## src/rtl/full_calc_pkg.sv

```systemverilog
// Shared encodings for the full calculator control unit: FSM state codes,
// multi-cycle opcodes and write-data mux selects.
package full_calc_pkg;

    localparam logic [3:0] IDLE     = 4'd0;
    localparam logic [3:0] LOAD_A   = 4'd1;
    localparam logic [3:0] LOAD_B   = 4'd2;
    localparam logic [3:0] DECODE   = 4'd3;
    localparam logic [3:0] EXEC_ALU = 4'd4;
    localparam logic [3:0] MC_START = 4'd5;
    localparam logic [3:0] MC_WAIT  = 4'd6;
    localparam logic [3:0] WB_MC    = 4'd7;
    localparam logic [3:0] DONE     = 4'd8;
    localparam logic [3:0] ERR      = 4'd9;

    localparam int unsigned OP_MUL = 4;
    localparam int unsigned OP_DIV = 5;
    localparam int unsigned OP_MOD = 6;

    localparam logic [1:0] S1_ALU = 2'd0;
    localparam logic [1:0] S1_MC  = 2'd1;
    localparam logic [1:0] S1_INB = 2'd2;
    localparam logic [1:0] S1_INA = 2'd3;

endpackage

```

## src/rtl/full_calc_cu_if.sv

```systemverilog
// Request/status and datapath-control bundle between the calculator control unit
// and its surroundings (register file, ALU, multi-cycle unit, requester).
interface full_calc_cu_if #(
    parameter int unsigned ADDR_W = 2,
    parameter int unsigned OP_W   = 3
);
    logic              Go;
    logic              Acc;
    logic [OP_W-1:0]   Op;
    logic              mc_done;
    logic              mc_err;
    logic [3:0]        CS;
    logic              Done;
    logic              Err;
    logic [1:0]        s1;
    logic [ADDR_W-1:0] wa;
    logic              we;
    logic [ADDR_W-1:0] raa;
    logic              rea;
    logic [ADDR_W-1:0] rab;
    logic              reb;
    logic [1:0]        c;
    logic              s2;
    logic              mc_start;
    logic [1:0]        mc_op;

    modport master (
        output Go, Acc, Op, mc_done, mc_err,
        input  CS, Done, Err, s1, wa, we, raa, rea, rab, reb, c, s2, mc_start, mc_op
    );

    modport slave (
        input  Go, Acc, Op, mc_done, mc_err,
        output CS, Done, Err, s1, wa, we, raa, rea, rab, reb, c, s2, mc_start, mc_op
    );
endinterface

```

## src/rtl/full_calc_timeout.sv

```systemverilog
// Clear/enable cycle counter that flags expiry once TIMEOUT cycles have been counted.
module full_calc_timeout #(
    parameter int unsigned TIMEOUT = 64
) (
    input  logic clk_i,
    input  logic rst_ni,
    input  logic clr_i,
    input  logic en_i,
    output logic expired_o
);
    localparam int unsigned CW = (TIMEOUT > 2) ? $clog2(TIMEOUT) : 1;

    logic [CW-1:0] cnt_q, cnt_d;

    always_comb begin
        cnt_d = cnt_q;
        if (clr_i) begin
            cnt_d = '0;
        end else if (en_i) begin
            cnt_d = cnt_q + 1'b1;
        end
    end

    always_ff @(posedge clk_i or negedge rst_ni) begin
        if (!rst_ni) begin
            cnt_q <= '0;
        end else begin
            cnt_q <= cnt_d;
        end
    end

    // Expiry is seen during the TIMEOUT-th enabled cycle, so the owner leaves on that edge.
    assign expired_o = (cnt_q == CW'(TIMEOUT - 1));

endmodule

```

## src/rtl/full_calc_cu.sv

```systemverilog
// Calculator control unit: sequences operand loads, single-cycle ALU ops and
// start/done multi-cycle ops, with accumulate mode, timeout and error reporting.
module full_calc_cu
    import full_calc_pkg::*;
#(
    parameter int unsigned ADDR_W  = 2,
    parameter int unsigned REG_A   = 1,
    parameter int unsigned REG_B   = 2,
    parameter int unsigned REG_R   = 3,
    parameter int unsigned OP_W    = 3,
    parameter int unsigned TIMEOUT = 64
) (
    input  logic           CLK,
    input  logic           RST_N,
    full_calc_cu_if.slave  bus
);
    logic [3:0]      cs_q, cs_d;
    logic [OP_W-1:0] op_q, op_d;
    logic            acc_q, acc_d;
    logic            tmr_expired;

    full_calc_timeout #(
        .TIMEOUT (TIMEOUT)
    ) u_timeout (
        .clk_i     (CLK),
        .rst_ni    (RST_N),
        .clr_i     (cs_q == MC_START),
        .en_i      (cs_q == MC_WAIT),
        .expired_o (tmr_expired)
    );

    always_comb begin
        cs_d  = cs_q;
        op_d  = op_q;
        acc_d = acc_q;
        case (cs_q)
            IDLE: begin
                if (bus.Go) begin
                    op_d  = bus.Op;
                    acc_d = bus.Acc;
                    cs_d  = bus.Acc ? LOAD_B : LOAD_A;
                end
            end
            LOAD_A:   cs_d = LOAD_B;
            LOAD_B:   cs_d = DECODE;
            DECODE: begin
                if (op_q < OP_W'(OP_MUL)) begin
                    cs_d = EXEC_ALU;
                end else if (op_q <= OP_W'(OP_MOD)) begin
                    cs_d = MC_START;
                end else begin
                    cs_d = ERR;
                end
            end
            EXEC_ALU: cs_d = DONE;
            MC_START: cs_d = MC_WAIT;
            MC_WAIT: begin
                // A result arriving on the expiry cycle still counts.
                if (bus.mc_done) begin
                    cs_d = bus.mc_err ? ERR : WB_MC;
                end else if (tmr_expired) begin
                    cs_d = ERR;
                end
            end
            WB_MC:    cs_d = DONE;
            DONE, ERR: begin
                if (!bus.Go) begin
                    cs_d = IDLE;
                end
            end
            default:  cs_d = IDLE;
        endcase
    end

    always_ff @(posedge CLK or negedge RST_N) begin
        if (!RST_N) begin
            cs_q  <= IDLE;
            op_q  <= '0;
            acc_q <= 1'b0;
        end else begin
            cs_q  <= cs_d;
            op_q  <= op_d;
            acc_q <= acc_d;
        end
    end

    logic [ADDR_W-1:0] raa_op;
    logic [1:0]        mc_code;

    // In accumulate mode operand A is the previous result.
    assign raa_op  = acc_q ? ADDR_W'(REG_R) : ADDR_W'(REG_A);
    assign mc_code = 2'(op_q - OP_W'(OP_MUL));

    always_comb begin
        bus.CS       = cs_q;
        bus.Done     = 1'b0;
        bus.Err      = 1'b0;
        bus.s1       = S1_ALU;
        bus.wa       = '0;
        bus.we       = 1'b0;
        bus.raa      = '0;
        bus.rea      = 1'b0;
        bus.rab      = '0;
        bus.reb      = 1'b0;
        bus.c        = 2'd0;
        bus.s2       = 1'b0;
        bus.mc_start = 1'b0;
        bus.mc_op    = 2'd0;
        case (cs_q)
            LOAD_A: begin
                bus.s1 = S1_INA;
                bus.wa = ADDR_W'(REG_A);
                bus.we = 1'b1;
            end
            LOAD_B: begin
                bus.s1 = S1_INB;
                bus.wa = ADDR_W'(REG_B);
                bus.we = 1'b1;
            end
            EXEC_ALU: begin
                bus.s1  = S1_ALU;
                bus.wa  = ADDR_W'(REG_R);
                bus.we  = 1'b1;
                bus.raa = raa_op;
                bus.rea = 1'b1;
                bus.rab = ADDR_W'(REG_B);
                bus.reb = 1'b1;
                bus.c   = op_q[1:0];
            end
            MC_START, MC_WAIT: begin
                bus.mc_start = (cs_q == MC_START);
                bus.mc_op    = mc_code;
                bus.raa      = raa_op;
                bus.rea      = 1'b1;
                bus.rab      = ADDR_W'(REG_B);
                bus.reb      = 1'b1;
            end
            WB_MC: begin
                bus.s1 = S1_MC;
                bus.wa = ADDR_W'(REG_R);
                bus.we = 1'b1;
            end
            DONE: begin
                bus.Done = 1'b1;
                bus.s2   = 1'b1;
                bus.raa  = ADDR_W'(REG_R);
                bus.rea  = 1'b1;
            end
            ERR: begin
                bus.Done = 1'b1;
                bus.Err  = 1'b1;
            end
            default: ;
        endcase
    end

endmodule

```

## src/flat_wrapper.sv

```systemverilog
// flat-port wrapper written by rule: the top's interface ports become plain ports
module full_calc_cu_flat import full_calc_pkg::*;
#(
    parameter int unsigned ADDR_W  = 2,
    parameter int unsigned REG_A   = 1,
    parameter int unsigned REG_B   = 2,
    parameter int unsigned REG_R   = 3,
    parameter int unsigned OP_W    = 3,
    parameter int unsigned TIMEOUT = 64
)
  (CLK, RST_N, bus_Go, bus_Acc, bus_Op, bus_mc_done, bus_mc_err, bus_CS, bus_Done, bus_Err, bus_s1, bus_wa, bus_we, bus_raa, bus_rea, bus_rab, bus_reb, bus_c, bus_s2, bus_mc_start, bus_mc_op);
  full_calc_cu_if #(.ADDR_W(ADDR_W), .OP_W(OP_W)) bus_i ();
  input  logic CLK;
  input  logic RST_N;
  input wire logic [$bits(bus_i.Go)-1:0] bus_Go;
  input wire logic [$bits(bus_i.Acc)-1:0] bus_Acc;
  input wire logic [$bits(bus_i.Op)-1:0] bus_Op;
  input wire logic [$bits(bus_i.mc_done)-1:0] bus_mc_done;
  input wire logic [$bits(bus_i.mc_err)-1:0] bus_mc_err;
  output wire logic [$bits(bus_i.CS)-1:0] bus_CS;
  output wire logic [$bits(bus_i.Done)-1:0] bus_Done;
  output wire logic [$bits(bus_i.Err)-1:0] bus_Err;
  output wire logic [$bits(bus_i.s1)-1:0] bus_s1;
  output wire logic [$bits(bus_i.wa)-1:0] bus_wa;
  output wire logic [$bits(bus_i.we)-1:0] bus_we;
  output wire logic [$bits(bus_i.raa)-1:0] bus_raa;
  output wire logic [$bits(bus_i.rea)-1:0] bus_rea;
  output wire logic [$bits(bus_i.rab)-1:0] bus_rab;
  output wire logic [$bits(bus_i.reb)-1:0] bus_reb;
  output wire logic [$bits(bus_i.c)-1:0] bus_c;
  output wire logic [$bits(bus_i.s2)-1:0] bus_s2;
  output wire logic [$bits(bus_i.mc_start)-1:0] bus_mc_start;
  output wire logic [$bits(bus_i.mc_op)-1:0] bus_mc_op;
  assign bus_i.Go = bus_Go;
  assign bus_i.Acc = bus_Acc;
  assign bus_i.Op = bus_Op;
  assign bus_i.mc_done = bus_mc_done;
  assign bus_i.mc_err = bus_mc_err;
  assign bus_CS = bus_i.CS;
  assign bus_Done = bus_i.Done;
  assign bus_Err = bus_i.Err;
  assign bus_s1 = bus_i.s1;
  assign bus_wa = bus_i.wa;
  assign bus_we = bus_i.we;
  assign bus_raa = bus_i.raa;
  assign bus_rea = bus_i.rea;
  assign bus_rab = bus_i.rab;
  assign bus_reb = bus_i.reb;
  assign bus_c = bus_i.c;
  assign bus_s2 = bus_i.s2;
  assign bus_mc_start = bus_i.mc_start;
  assign bus_mc_op = bus_i.mc_op;
  full_calc_cu #(.ADDR_W(ADDR_W), .REG_A(REG_A), .REG_B(REG_B), .REG_R(REG_R), .OP_W(OP_W), .TIMEOUT(TIMEOUT)) u_core (.CLK(CLK), .RST_N(RST_N), .bus(bus_i));
endmodule
```

## config.mk

```make
export PLATFORM = asap7
export DESIGN_NAME = full_calc_cu_flat
export DESIGN_NICKNAME = d
export VERILOG_FILES = /design/src/rtl/full_calc_pkg.sv /design/src/rtl/full_calc_cu_if.sv /design/src/rtl/full_calc_timeout.sv /design/src/rtl/full_calc_cu.sv /design/src/flat_wrapper.sv
export SDC_FILE = /design/constraint.sdc
export NUM_CORES = 1
export LEC_CHECK = 0
export BUFFER_PORTS_ARGS = -buffer_cell BUFx2_ASAP7_75t_R
export CORE_UTILIZATION = 45
export CORNER = TC
export CTS_CLUSTER_SIZE = 10
export DETAILED_ROUTE_END_ITERATION = 10
export PLACE_DENSITY = 0.7
export SYNTH_ARGS = -nofsm -noshare
export SYNTH_HDL_FRONTEND = slang
export SYNTH_SLANG_ARGS = --single-unit
```

## constraint.sdc

```tcl
# times in ps, capacitances in fF
create_clock -name CLK -period 650 [get_ports CLK]
set_input_delay 130 -clock CLK [delete_from_list [all_inputs] [get_ports CLK]]
set_output_delay 130 -clock CLK [all_outputs]
set_load 1 [all_outputs]
```

* After elaboration in Yosys (flattened, before gate mapping) *
Index checks and enable logic that the tools add are counted.

word-level totals
  bits in registers = 14
  word-level logic and storage cells = 56
  input bits = 9
  output and inout port bits = 23

cells by class
  reduce and logical (&&, ||, !) cells = 10
  mux-type cells = 25
  $add $sub $neg = 2
  $lt $le $gt $ge = 2
  equality and inequality tests = 13

operators with widths
  operator             number
  $pmux 4 s8           1
  $mux 4               7
  $eq 4x3->1 const B   4
  $mux 6               2
  $pmux 2 s3           2
  $mux 2               5
  $eq 4x2->1 const B   2
  $eq 4x4->1 const B   2
  $reduce_or 4->1      2
  $mux 1               7
  $add 6x1->6 const B  1
  $eq 6x6->1 const B   1
  $reduce_or 2->1      3
  $eq 4x1->1 const B   1
  $logic_not 4->1      1
  $ne 2x2->1 const B   2
  $pmux 2 s2           1
  $le 3x3->1 const B   1
  $lt 3x3->1 const B   1
  $ne 3x2->1 const B   1
  $reduce_and 3->1     1
  $reduce_or 3->1      1
  $reduce_and 2->1     1
  $reduce_bool 2->1    1
  $sub 2x1->2 const B  1

* Depth between registers and ports, before layout *
Gate-level depths: netlist of the first run.

  word-level depth = 4
  mapped depth = 6
  depth with buffers taken out = 5

* Cells and area by module *
Synthesis of the first run repeated with hierarchy kept, for this count alone.

second synthesis, totals
  cells, all modules = 129
  area total of the unflattened synthesis = 16.169 µm²

modules (own cells, without submodules)
  module             seq. area each (µm²)  area an instance (µm²)  cells an instance  instances
  full_calc_cu       3.033                 11.402                  96                 1
  full_calc_timeout  2.274                 4.768                   33                 1

* Worst setup path after synthesis of the first run *
No wires, ideal clock.

  path kind = flip-flop to output port
  start = register u_core.cs_q[0] (netlist: u_core.bus.CS[0])
  end = output bus_wa[0]
  arrival time = 201.3 ps
  cell stages (with the launch flop) = 6
  path slack = 318.7 ps
  path buffers = 1
  cell sequence = DFFASRHQNx1 -> BUFx2 -> AND2x2 -> NOR3x1 -> AO21x1 -> AND2x2

on the way
  longest elaborated chain between the ends = 3
  elaborated cells on any way between the ends = 6
  classes of those cells = eq/ne (4); mux (1); reduce/logical (1)

ends and longest elaborated chain
  what                              RTL line             text
  from (decl)                       full_calc_cu.sv:17   logic [3:0] cs_q, cs_d;
  from (signal assigned)            full_calc_cu.sv:81   cs_q <= cs_d;
  $eq 4x3->1                        full_calc_cu.sv:109  case (cs_q)
  $reduce_or 2->1 (no source line)  n/a
  $pmux 2 s3 (*)                    full_calc_cu.sv:109
  to (decl)                         flat_wrapper.sv:24   output wire logic [$bits(bus_i.wa)-1:0] bus_wa;

Mark *: on every way between the ends. The rest lies on a longest branch, timed or not.

* Worst setup path after layout of the first run *
Same ends and word-level chain as after synthesis.

==> results.tsv, run 1 <==
metric	value	unit
Crit Path Category	reg2out	
root buffer cell	BUFx2	
post-synthesis xor/xnor area fraction	1.10	%
status	complete, no violations	
DPL Wire Length	238	microns
hold_buf cts	0	
hold_sp	u_core.u_timeout.cnt_q[5]	
Final #Nets	165	
Final TNS setup	0	ps
CP Launch Type	flop	
Worst path slowest cell	DFFASRHQNx1	
Setup Slack @ Placement	248	ps
Worst-Skew Late Latency	42	ps
data arrival time of the worst path	325	ps
DIE AREA	59.0	sq um
Worst Setup SP	u_core.bus.CS[0]	
row count	20	
synthesized-area fraction occupied by adder cells	0	%
Synth Instances	117	
Compound-Gate Fraction of Synth Area	23.9	%
Die Height	7.68	microns
final hold vios	0	
Post-Syn Area per Cell	0.124	sq um
Max Fclk	2.20	GHz
Clock transition at path regs	26	ps
Die Wd	7.68	microns
max incr delay on CP	104	ps
worst reg2reg path startpoint	u_core.bus.CS[2]	
Required @ worst endpoint	520	ps
post-synthesis cell type count	28	
largest family of logic cells by synthesized area	simple AND/OR/NAND/NOR gates	
Crit. End Element	primary output	
clock tree sinks	14	
share of cells above drive strength 1	36.1	%
largest net degree at the start of global routing	18	
number of fill cells	179	
Clock Skews	2.77	ps
vias	1217	
WL per Instance	1.59	microns
routability cong.	0.541	
Final ANT Viol Nets	0	
Seq/Total Area, Yosys	36.5	%
ys async rst share	100	%
Simple-Gate Fraction of Synth Area	28.4	%
HP Class	reg2reg	
first-pass GRT wire length	487	microns
Hold WS	72.9	ps
H-Tree Depth	1	
relative slew slack	55.4	%
GRT Total Usage	6.47	%
CTS buffer count	3	
Antenna Cells	0	
vias in the first global route	1087	
PostCTS Resize Cnt	0	
setup bufs post-CTS	0	
DRC Markers	0	
CTS tree	done	
crit path max fanout	13	
Leak	12.9	nW
input/output buffers	30	
Primary FF master, synth	DFFASRHQNx1	
PwrDens	9250	nW/um^2
crit-path cells	INVx1 -> AND2x2 -> NOR3x1 -> AO21x1 -> AND2x2 -> BUFx2	
RSZ-0062 raised after global routing	false	
remaining global-route overflow	0	
Ports	32	
P&R area growth vs syn	24.7	%
Final min period	455	ps
Peak VDD IR	0.00482	V
DRT Wirelength	310	microns
final worst-path cycle share	70.0	%
Detailed Routing Iterations Pass 1	2	
Synth warnings	1	
Starting Density	47.9	%
Max clock buf depth	2	
#FFs+latches synth	14	
final setup vio count	0	
final slew viol count	0	
Via-to-Cell Ratio	6.24	
mapped cell area	14.5	sq um
most used cell, CP	AND2x2	
worst-margin pin slew	143	ps
setup slack after layout	195	ps
drt first-iter violations	18	
max-cap violation count	0	
core area	30.3	sq um
[Yosys cell counts, drive strengths merged, types with 5 or more instances]
library cell,n,share of area [%]
NOR2,10,6.4
OR3,7,4.3
NAND2,6,3.6
DFFASRHQN,14,37
AND3,5,3.0
OA211,5,4.0
BUF,9,5.0
AND2,6,3.6
INV,14,4.5
AO21,12,7.2
OAI21,6,4.8
[path summary, 6_finish.rpt]
check | endpoint | slack [ps] | cells after the start
max | bus_wa[0] | 195 | 6
min | u_core.u_timeout.cnt_q[5] | 73 | 2
max reg2reg | u_core.bus.CS[0] | 346 | 5
min reg2reg | u_core.u_timeout.cnt_q[5] | 73 | 2
max in group asynchronous | u_core.bus.CS[0] | 543 | 1
min in group asynchronous | u_core.u_timeout.cnt_q[0] | 87 | 1
[power breakdown]
| group | switching [W] | internal [W] |
|---|---|---|
| Combinational | 0.0000409 | 0.0000507 |
| Sequential | 0.0000224 | 0.0000354 |
| Clock | 0.00000834 | 0.00000987 |
[cell usage in the layout, fill, tap and decap left out, types with 2 or more instances in the layout]
cell type,Yosys,layout
NOR2x1,9,9
NAND2x1,6,6
TIEHIx1,1,14
AND5x1,2,2
DFFASRHQNx1,14,14
AND3x1,5,5
OAI21x1,6,6
OA211x2,5,5
OR3x1,6,6
AND4x1,2,2
AND2x2,6,6
BUFx2,8,33
INVx1,12,12
OR4x1,3,3
AO32x1,4,4
AO21x1,12,12
OR2x2,2,2
OA21x2,4,4
[routing by layer]
metal / GRT usage (%) / vias up / routed length, microns
M1: - / 462 / -
M2: 13.4 / 667 / 111
M3: 12.6 / 67 / 154
M4: 3.04 / 21 / 29
M5: 2.67 / 0 / 14
M6: 0 / 0 / 0
M7: 0 / - / 0
[metrics by stage]
stage	total power (W)	instance area, sq um	cells	utilization, %
2_1_floorplan	0.000131	15.1	130	-
3_3_place_gp	0.000148	17.7	191	58.5
3_5_place_dp	0.000150	17.7	191	58.5
4_1_cts	0.000168	18.1	195	59.8
5_1_grt	0.000174	18.1	195	59.8
6_report	0.000168	18.1	195	59.8
[kinds of logic after synthesis]
family / Yosys count
flops: 14
buf+inv: 23
simple gates: 44
other cells: 2
xor+xnor: 1
compound gates: 33
[state kept, by name, summed over array words and instances (netlist names)]
signal                  flops
u_core.u_timeout.cnt_q      6
u_core.bus.CS               4
u_core.op_q                 3
u_core.acc_q                1
[layout make-up]
cell class              instances  area (sq um)  share of cell area, %
multi-input cells              78          7.76                   42.8
well taps                      40          1.17                   6.44
clock buffers                   4         0.394                   2.17
inverters                      14         0.656                   3.62
tie cells                      15         0.656                   3.62
repair buffers                 30          2.19                   12.1
flip-flops and latches         14          5.31                   29.3
[worst max-delay path: cells and delay by family (launching register included)]
| kind | cells | cell delay (ps) |
|---|---|---|
| buffers and inverters | 2 | 66 |
| AOI/OAI and AO/OA | 1 | 29 |
| DFF | 1 | 104 |
| and+or+nand+nor | 3 | 82 |
No activity file was read; power rests on OpenSTA's default activity.
==> run 2: changes to the inputs <==
--- a/config.mk
+++ b/config.mk
@@ -10,7 +10,7 @@
 export CORNER = TC
 export CTS_CLUSTER_SIZE = 10
 export DETAILED_ROUTE_END_ITERATION = 10
-export PLACE_DENSITY = 0.7
+export PLACE_DENSITY = 0.73
 export SYNTH_ARGS = -nofsm -noshare
 export SYNTH_HDL_FRONTEND = slang
 export SYNTH_SLANG_ARGS = --single-unit
==> constraint.sdc (replaced) <==
# times in ps, capacitances in fF
create_clock -name CLK -period 400 [get_ports CLK]
set_input_delay 80 -clock CLK [delete_from_list [all_inputs] [get_ports CLK]]
set_output_delay 80 -clock CLK [all_outputs]
set_load 1 [all_outputs]
==> run 2 against run 1 <==
- hold slack worse by 36 ps
- sequential cell count unchanged
- first-iteration DRC count down 5.6%
- die area unchanged
- worst setup slack worse by 170 ps
- highest routed layer unchanged
==> results.tsv, run 2 (synthesized netlist as in run 1, its figures left out) <==
metric	value	unit	change
Final #Nets	169		+2.4%
commonest cells after routing, fill and taps aside	33 x BUFx2, 14 x DFFASRHQNx1, 14 x TIEHIx1, 12 x INVx1, 12 x AO21x1		
final slew viol count	0		unchanged
H-Tree Depth	1		unchanged
DPL Wire Length	244	microns	+2.6%
DRC Markers	0		unchanged
Peak VDD IR	0.00598	V	+24%
Hold WS	36.9	ps	-36.1 ps
row count	20		unchanged
max incr delay on CP	71	ps	-33 ps
final setup vio count	0		unchanged
Reg2Reg Depth	5		unchanged
Die Wd	7.68	microns	unchanged
input/output buffers	30		unchanged
worst reg2reg path endpoint	u_core.bus.CS[0]		
RSZ-0062 raised after global routing	false		
Max clock buf depth	2		unchanged
share of cells above drive strength 1	37.7	%	+1.6 points
Ports	32		unchanged
Die Height	7.68	microns	unchanged
Largest register FFs	6		unchanged
max-cap violation count	0		unchanged
Leak	13.4	nW	+4.0%
Worst-Skew Late Latency	43	ps	about the same
root buffer cell	BUFx2		
status	complete, no violations		
Via-to-Cell Ratio	6.19		-0.88%
setup bufs post-CTS	0		unchanged
Clock Skews	3.30	ps	+0.535 ps
DIE AREA	59.0	sq um	unchanged
hold_buf cts	0		unchanged
Most flops, register	u_core.u_timeout.cnt_q		
Tot Pwr	0.000280	W	+67%
data arrival time of the worst path	296	ps	-29 ps
Final TNS setup	0	ps	unchanged
worst-margin pin slew	75.5	ps	-67.1 ps
drt first-iter violations	17		-1
PwrDens	15100	nW/um^2	+64%
M2 Wirelength	114	microns	+2.7%
CP Launch Type	flop		
relative slew slack	76.4	%	+21 points
Starting Density	47.9	%	unchanged
Worst path slowest cell	DFFASRHQNx1		
Clock transition at path regs	27	ps	about the same
routability cong.	0.526		-2.8%
commonest non-fill, non-tap cell in the layout	BUFx2		
GRT Total Usage	6.63	%	+0.16 points
Util after Layout	60.9	%	+1.2 points
Antenna Cells	0		unchanged
crit path max fanout	10		-3
Crit. End Element	primary output		
WL per Instance	1.56	microns	-2.0%
number of fill cells	195		+8.9%
crit-path cells	BUFx3 -> NOR2x1 -> OR3x1 -> AO21x1 -> NOR2x1 -> BUFx2		
vias in the first global route	1141		+5.0%
core area	30.3	sq um	unchanged
most used cell, CP	NOR2x1		
largest net degree at the start of global routing	17		-1
PostCTS Resize Cnt	0		unchanged
remaining global-route overflow	0		unchanged
CTS buffer count	3		unchanged
Required @ worst endpoint	320	ps	-200 ps
Detailed Routing Iterations Pass 1	2		unchanged
Final min period	376	ps	
final worst-path cycle share	93.9	%	
final hold vios	0		unchanged
DRT Wirelength	310	microns	unchanged
first-pass GRT wire length	501	microns	+2.9%
P&R area growth vs syn	27.1	%	
r2r setup slk	114	ps	-233 ps
Max Fclk	2.66	GHz	
Final ANT Viol Nets	0		unchanged
M3 Routed Length	148	microns	-3.9%
HP Class	in2async		
clock tree sinks	14		unchanged
Crit Path Category	reg2out		
worst reg2reg path startpoint	u_core.u_timeout.cnt_q[0]		
vias	1231		+1.2%
M4 routed WL	35	microns	+21%
CTS tree	done		
## run 2: how the worst max path moves through the flow
stage	startpoint	slack [ps]	cells after the start	end
after floorplan	u_core.bus.CS[0]	119	5	bus_wa[0]
after global placement	u_core.bus.CS[1]	86	6	bus_mc_op[1]
after detailed placement	u_core.bus.CS[1]	80	6	bus_mc_op[0]
after CTS	u_core.bus.CS[1]	27	6	bus_mc_op[0]
after global routing	u_core.bus.CS[1]	17	6	bus_mc_op[1]
final	u_core.bus.CS[0]	24	6	bus_mc_op[0]
## run 2: power breakdown
| group | switching, W | total, W | internal (W) |
|---|---|---|---|
| clock | 0.0000140 | 0.0000300 | 0.0000160 |
| sequential | 0.0000207 | 0.0000781 | 0.0000574 |
| combinational | 0.0000840 | 0.000171 | 0.0000875 |
| total | 0.000119 | 0.000280 | 0.000161 |
## run 2: metrics by stage
| stage | std cells | cell area [sq um] | setup WS [ps] |
|---|---|---|---|
| floorplan | 130 | 15.1 | 119 |
| global placement | 195 | 18.1 | 85.7 |
| detailed placement | 195 | 18.1 | 79.8 |
| CTS | 199 | 18.5 | 27.3 |
| global route | 199 | 18.5 | 16.9 |
| finish | 199 | 18.5 | 24.4 |
## run 2: area by class of cell
cell class / instances / area [sq um] / area share (%)
multi-input cells: 78 / 7.76 / 42.0
tie cells: 15 / 0.656 / 3.55
flip-flops and latches: 14 / 5.31 / 28.7
repair buffers: 34 / 2.54 / 13.7
inverters: 14 / 0.656 / 3.55
well taps: 40 / 1.17 / 6.31
clock buffers: 4 / 0.394 / 2.13
## run 2: worst max-delay path, delay by kind of cell (launching register included)
family,cells,cell delay [ps]
buffers and inverters,2,56
and+or+nand+nor,3,78
AOI/OAI and AO/OA,1,44
DFF,1,71
## run 2: routing by layer
layer | GRT usage [%] | vias up | part of all wire [%]
M5 | 2.74 | 0 | 3.9
M6 | 0 | 0 | 0
M7 | 0 | - | 0
M2 | 15.1 | 652 | 37
M4 | 3.04 | 21 | 11
M3 | 11.9 | 88 | 48
M1 | - | 470 | -
==> run 3: changes to the inputs <==
--- a/config.mk
+++ b/config.mk
@@ -6,11 +6,12 @@
 export NUM_CORES = 1
 export LEC_CHECK = 0
 export BUFFER_PORTS_ARGS = -buffer_cell BUFx2_ASAP7_75t_R
-export CORE_UTILIZATION = 45
+export CORE_UTILIZATION = 47
 export CORNER = TC
+export CTS_BUF_LIST = BUFx4_ASAP7_75t_R BUFx8_ASAP7_75t_R BUFx16f_ASAP7_75t_R
 export CTS_CLUSTER_SIZE = 10
 export DETAILED_ROUTE_END_ITERATION = 10
-export PLACE_DENSITY = 0.73
+export PLACE_DENSITY = 0.75
 export SYNTH_ARGS = -nofsm -noshare
 export SYNTH_HDL_FRONTEND = slang
 export SYNTH_SLANG_ARGS = --single-unit
==> run 3 against run 2 <==
- sequential cell count is the same
- wire length is 4.5% lower
- design area rose by 0.47%
- register-to-register slack hardly changed
- via count is 1.8% lower
- combinational power is essentially flat
- global-route usage down 0.12 points
- core utilization grew 1.5 points
- first-iteration DRC count increased to 2.9 times the previous value
- highest routed layer unchanged
==> results.tsv, run 3 (synthesized netlist as in run 1, its figures left out) <==
metric	value	unit	change
RSZ-0062 raised after global routing	false		
Die Height	7.56	microns	-1.6%
worst-margin pin slew	76.7	ps	+1.25 ps
Die Wd	7.56	microns	-1.6%
Util after Layout	62.4	%	+1.5 points
Peak VDD IR	0.00636	V	+6.5%
final worst-path cycle share	92.8	%	-1.1 points
core area	29.7	sq um	-1.9%
routability cong.	0.521		-1.1%
PwrDens	15300	nW/um^2	+1.2%
CP Launch Type	flop		
data arrival time of the worst path	291	ps	-5 ps
Ports	32		unchanged
commonest cells after routing, fill and taps aside	30 x BUFx2, 14 x DFFASRHQNx1, 14 x TIEHIx1, 12 x INVx1, 12 x AO21x1		
Max clock buf depth	2		unchanged
input/output buffers	30		unchanged
P&R area growth vs syn	27.7	%	
CTS buffer count	3		unchanged
DIE AREA	57.2	sq um	-3.2%
Final #Nets	169		unchanged
M4 routed WL	35	microns	unchanged
final hold vios	0		unchanged
M3 Routed Length	145	microns	-2.0%
CTS tree	done		
HP Class	in2async		
row count	20		unchanged
PostCTS Resize Cnt	0		unchanged
setup bufs post-CTS	0		unchanged
crit path max fanout	12		+2
vias	1209		-1.8%
first-pass GRT wire length	485	microns	-3.2%
largest net degree at the start of global routing	18		+1
number of fill cells	158		-19%
Clock Skews	2.04	ps	-1.27 ps
Antenna Cells	0		unchanged
vias in the first global route	1143		+0.18%
root buffer cell	BUFx4		
M2 Wirelength	100	microns	-12%
Leak	13.6	nW	+1.1%
Most flops, register	u_core.u_timeout.cnt_q		
DPL Wire Length	236	microns	-3.3%
hold_buf cts	0		unchanged
Worst Setup SP	u_core.bus.CS[0]		
Detailed Routing Iterations Pass 1	2		unchanged
final slew viol count	0		unchanged
Starting Density	48.9	%	+0.94 points
relative slew slack	76.0	%	-0.39 points
status	complete, no violations		
WL per Instance	1.49	microns	-4.5%
share of cells above drive strength 1	37.7	%	unchanged
Max Fclk	2.70	GHz	+1.2%
max-cap violation count	0		unchanged
Worst-Skew Late Latency	50	ps	+6 ps
Via-to-Cell Ratio	6.08		-1.8%
remaining global-route overflow	0		unchanged
drt first-iter violations	50		+33
final setup vio count	0		unchanged
Final TNS setup	0	ps	unchanged
Final ANT Viol Nets	0		unchanged
DRC Markers	0		unchanged
commonest non-fill, non-tap cell in the layout	BUFx2		
Final min period	371	ps	-4.55 ps
Crit Path Category	reg2out		
Crit. End Element	primary output		
DRT Wirelength	296	microns	-4.5%
clock tree sinks	14		unchanged
Largest register FFs	6		unchanged
Setup Slack @ Placement	88.5	ps	+8.69 ps
H-Tree Depth	1		unchanged
Clock transition at path regs	19	ps	-8 ps
Required @ worst endpoint	320	ps	about the same
GRT Total Usage	6.51	%	-0.12 points
setup slack after layout	29.0	ps	+4.55 ps
worst reg2reg path startpoint	u_core.u_timeout.cnt_q[0]		
-- run 3: cell types whose count changed in the layout (fill, tap and decap cells not counted) --
cell | previous run | this run
BUFx2 | 33 | 30
BUFx4 | 0 | 3
-- run 3: critical path: stages, from the launching register on --
cell and delay (ps):
DFFASRHQNx1 61, BUFx3 33, NOR2x1 20, OR3x1 43
AO21x1 45, NOR2x1 16, BUFx2 21
-- run 3: power breakdown --
group	switching, W	internal [W]
registers	0.0000181	0.0000576
logic	0.0000852	0.0000875
clock network	0.0000141	0.0000218
total	0.000117	0.000167
-- run 3: final timing paths --
kind | end | slack [ps] | cells past startpoint
worst max-delay path | bus_mc_op[0] | 29 | 6
worst min-delay path | u_core.u_timeout.cnt_q[1] | 31 | 1
worst max register to register | u_core.bus.CS[0] | 113 | 5
worst min register to register | u_core.u_timeout.cnt_q[5] | 74 | 2
max in group asynchronous | u_core.acc_q | 351 | 1
min in group CLK | u_core.op_q[2] | 49 | 2
-- run 3: stage by stage --
step           total power, W  hold WS, ps  cells  instance area, sq um
2_1_floorplan        0.000213         58.8    130                  15.1
3_3_place_gp         0.000247         73.7    195                  18.1
3_5_place_dp         0.000250         75.3    195                  18.1
4_1_cts              0.000286         32.2    199                  18.6
5_1_grt              0.000296         31.6    199                  18.6
6_report             0.000284         31.4    199                  18.6
-- run 3: cell type report --
cell class,instances,area (sq um),share of cell area [%]
multi-input combinational,78,7.76,41.8
timing repair buffer,34,2.54,13.7
tie,15,0.656,3.53
tap,40,1.17,6.28
inverter,14,0.656,3.53
clock buffer,4,0.481,2.59
sequential,14,5.31,28.6
-- run 3: routing by layer --
metal / track usage (%) / part of all wire, % / vias to the layer above
M1: - / - / 470
M2: 13.7 / 34 / 630
M3: 12.3 / 49 / 87
M4: 2.78 / 12 / 22
M5: 3.28 / 5.4 / 0
M6: 0 / 0 / 0
M7: 0 / 0 / -
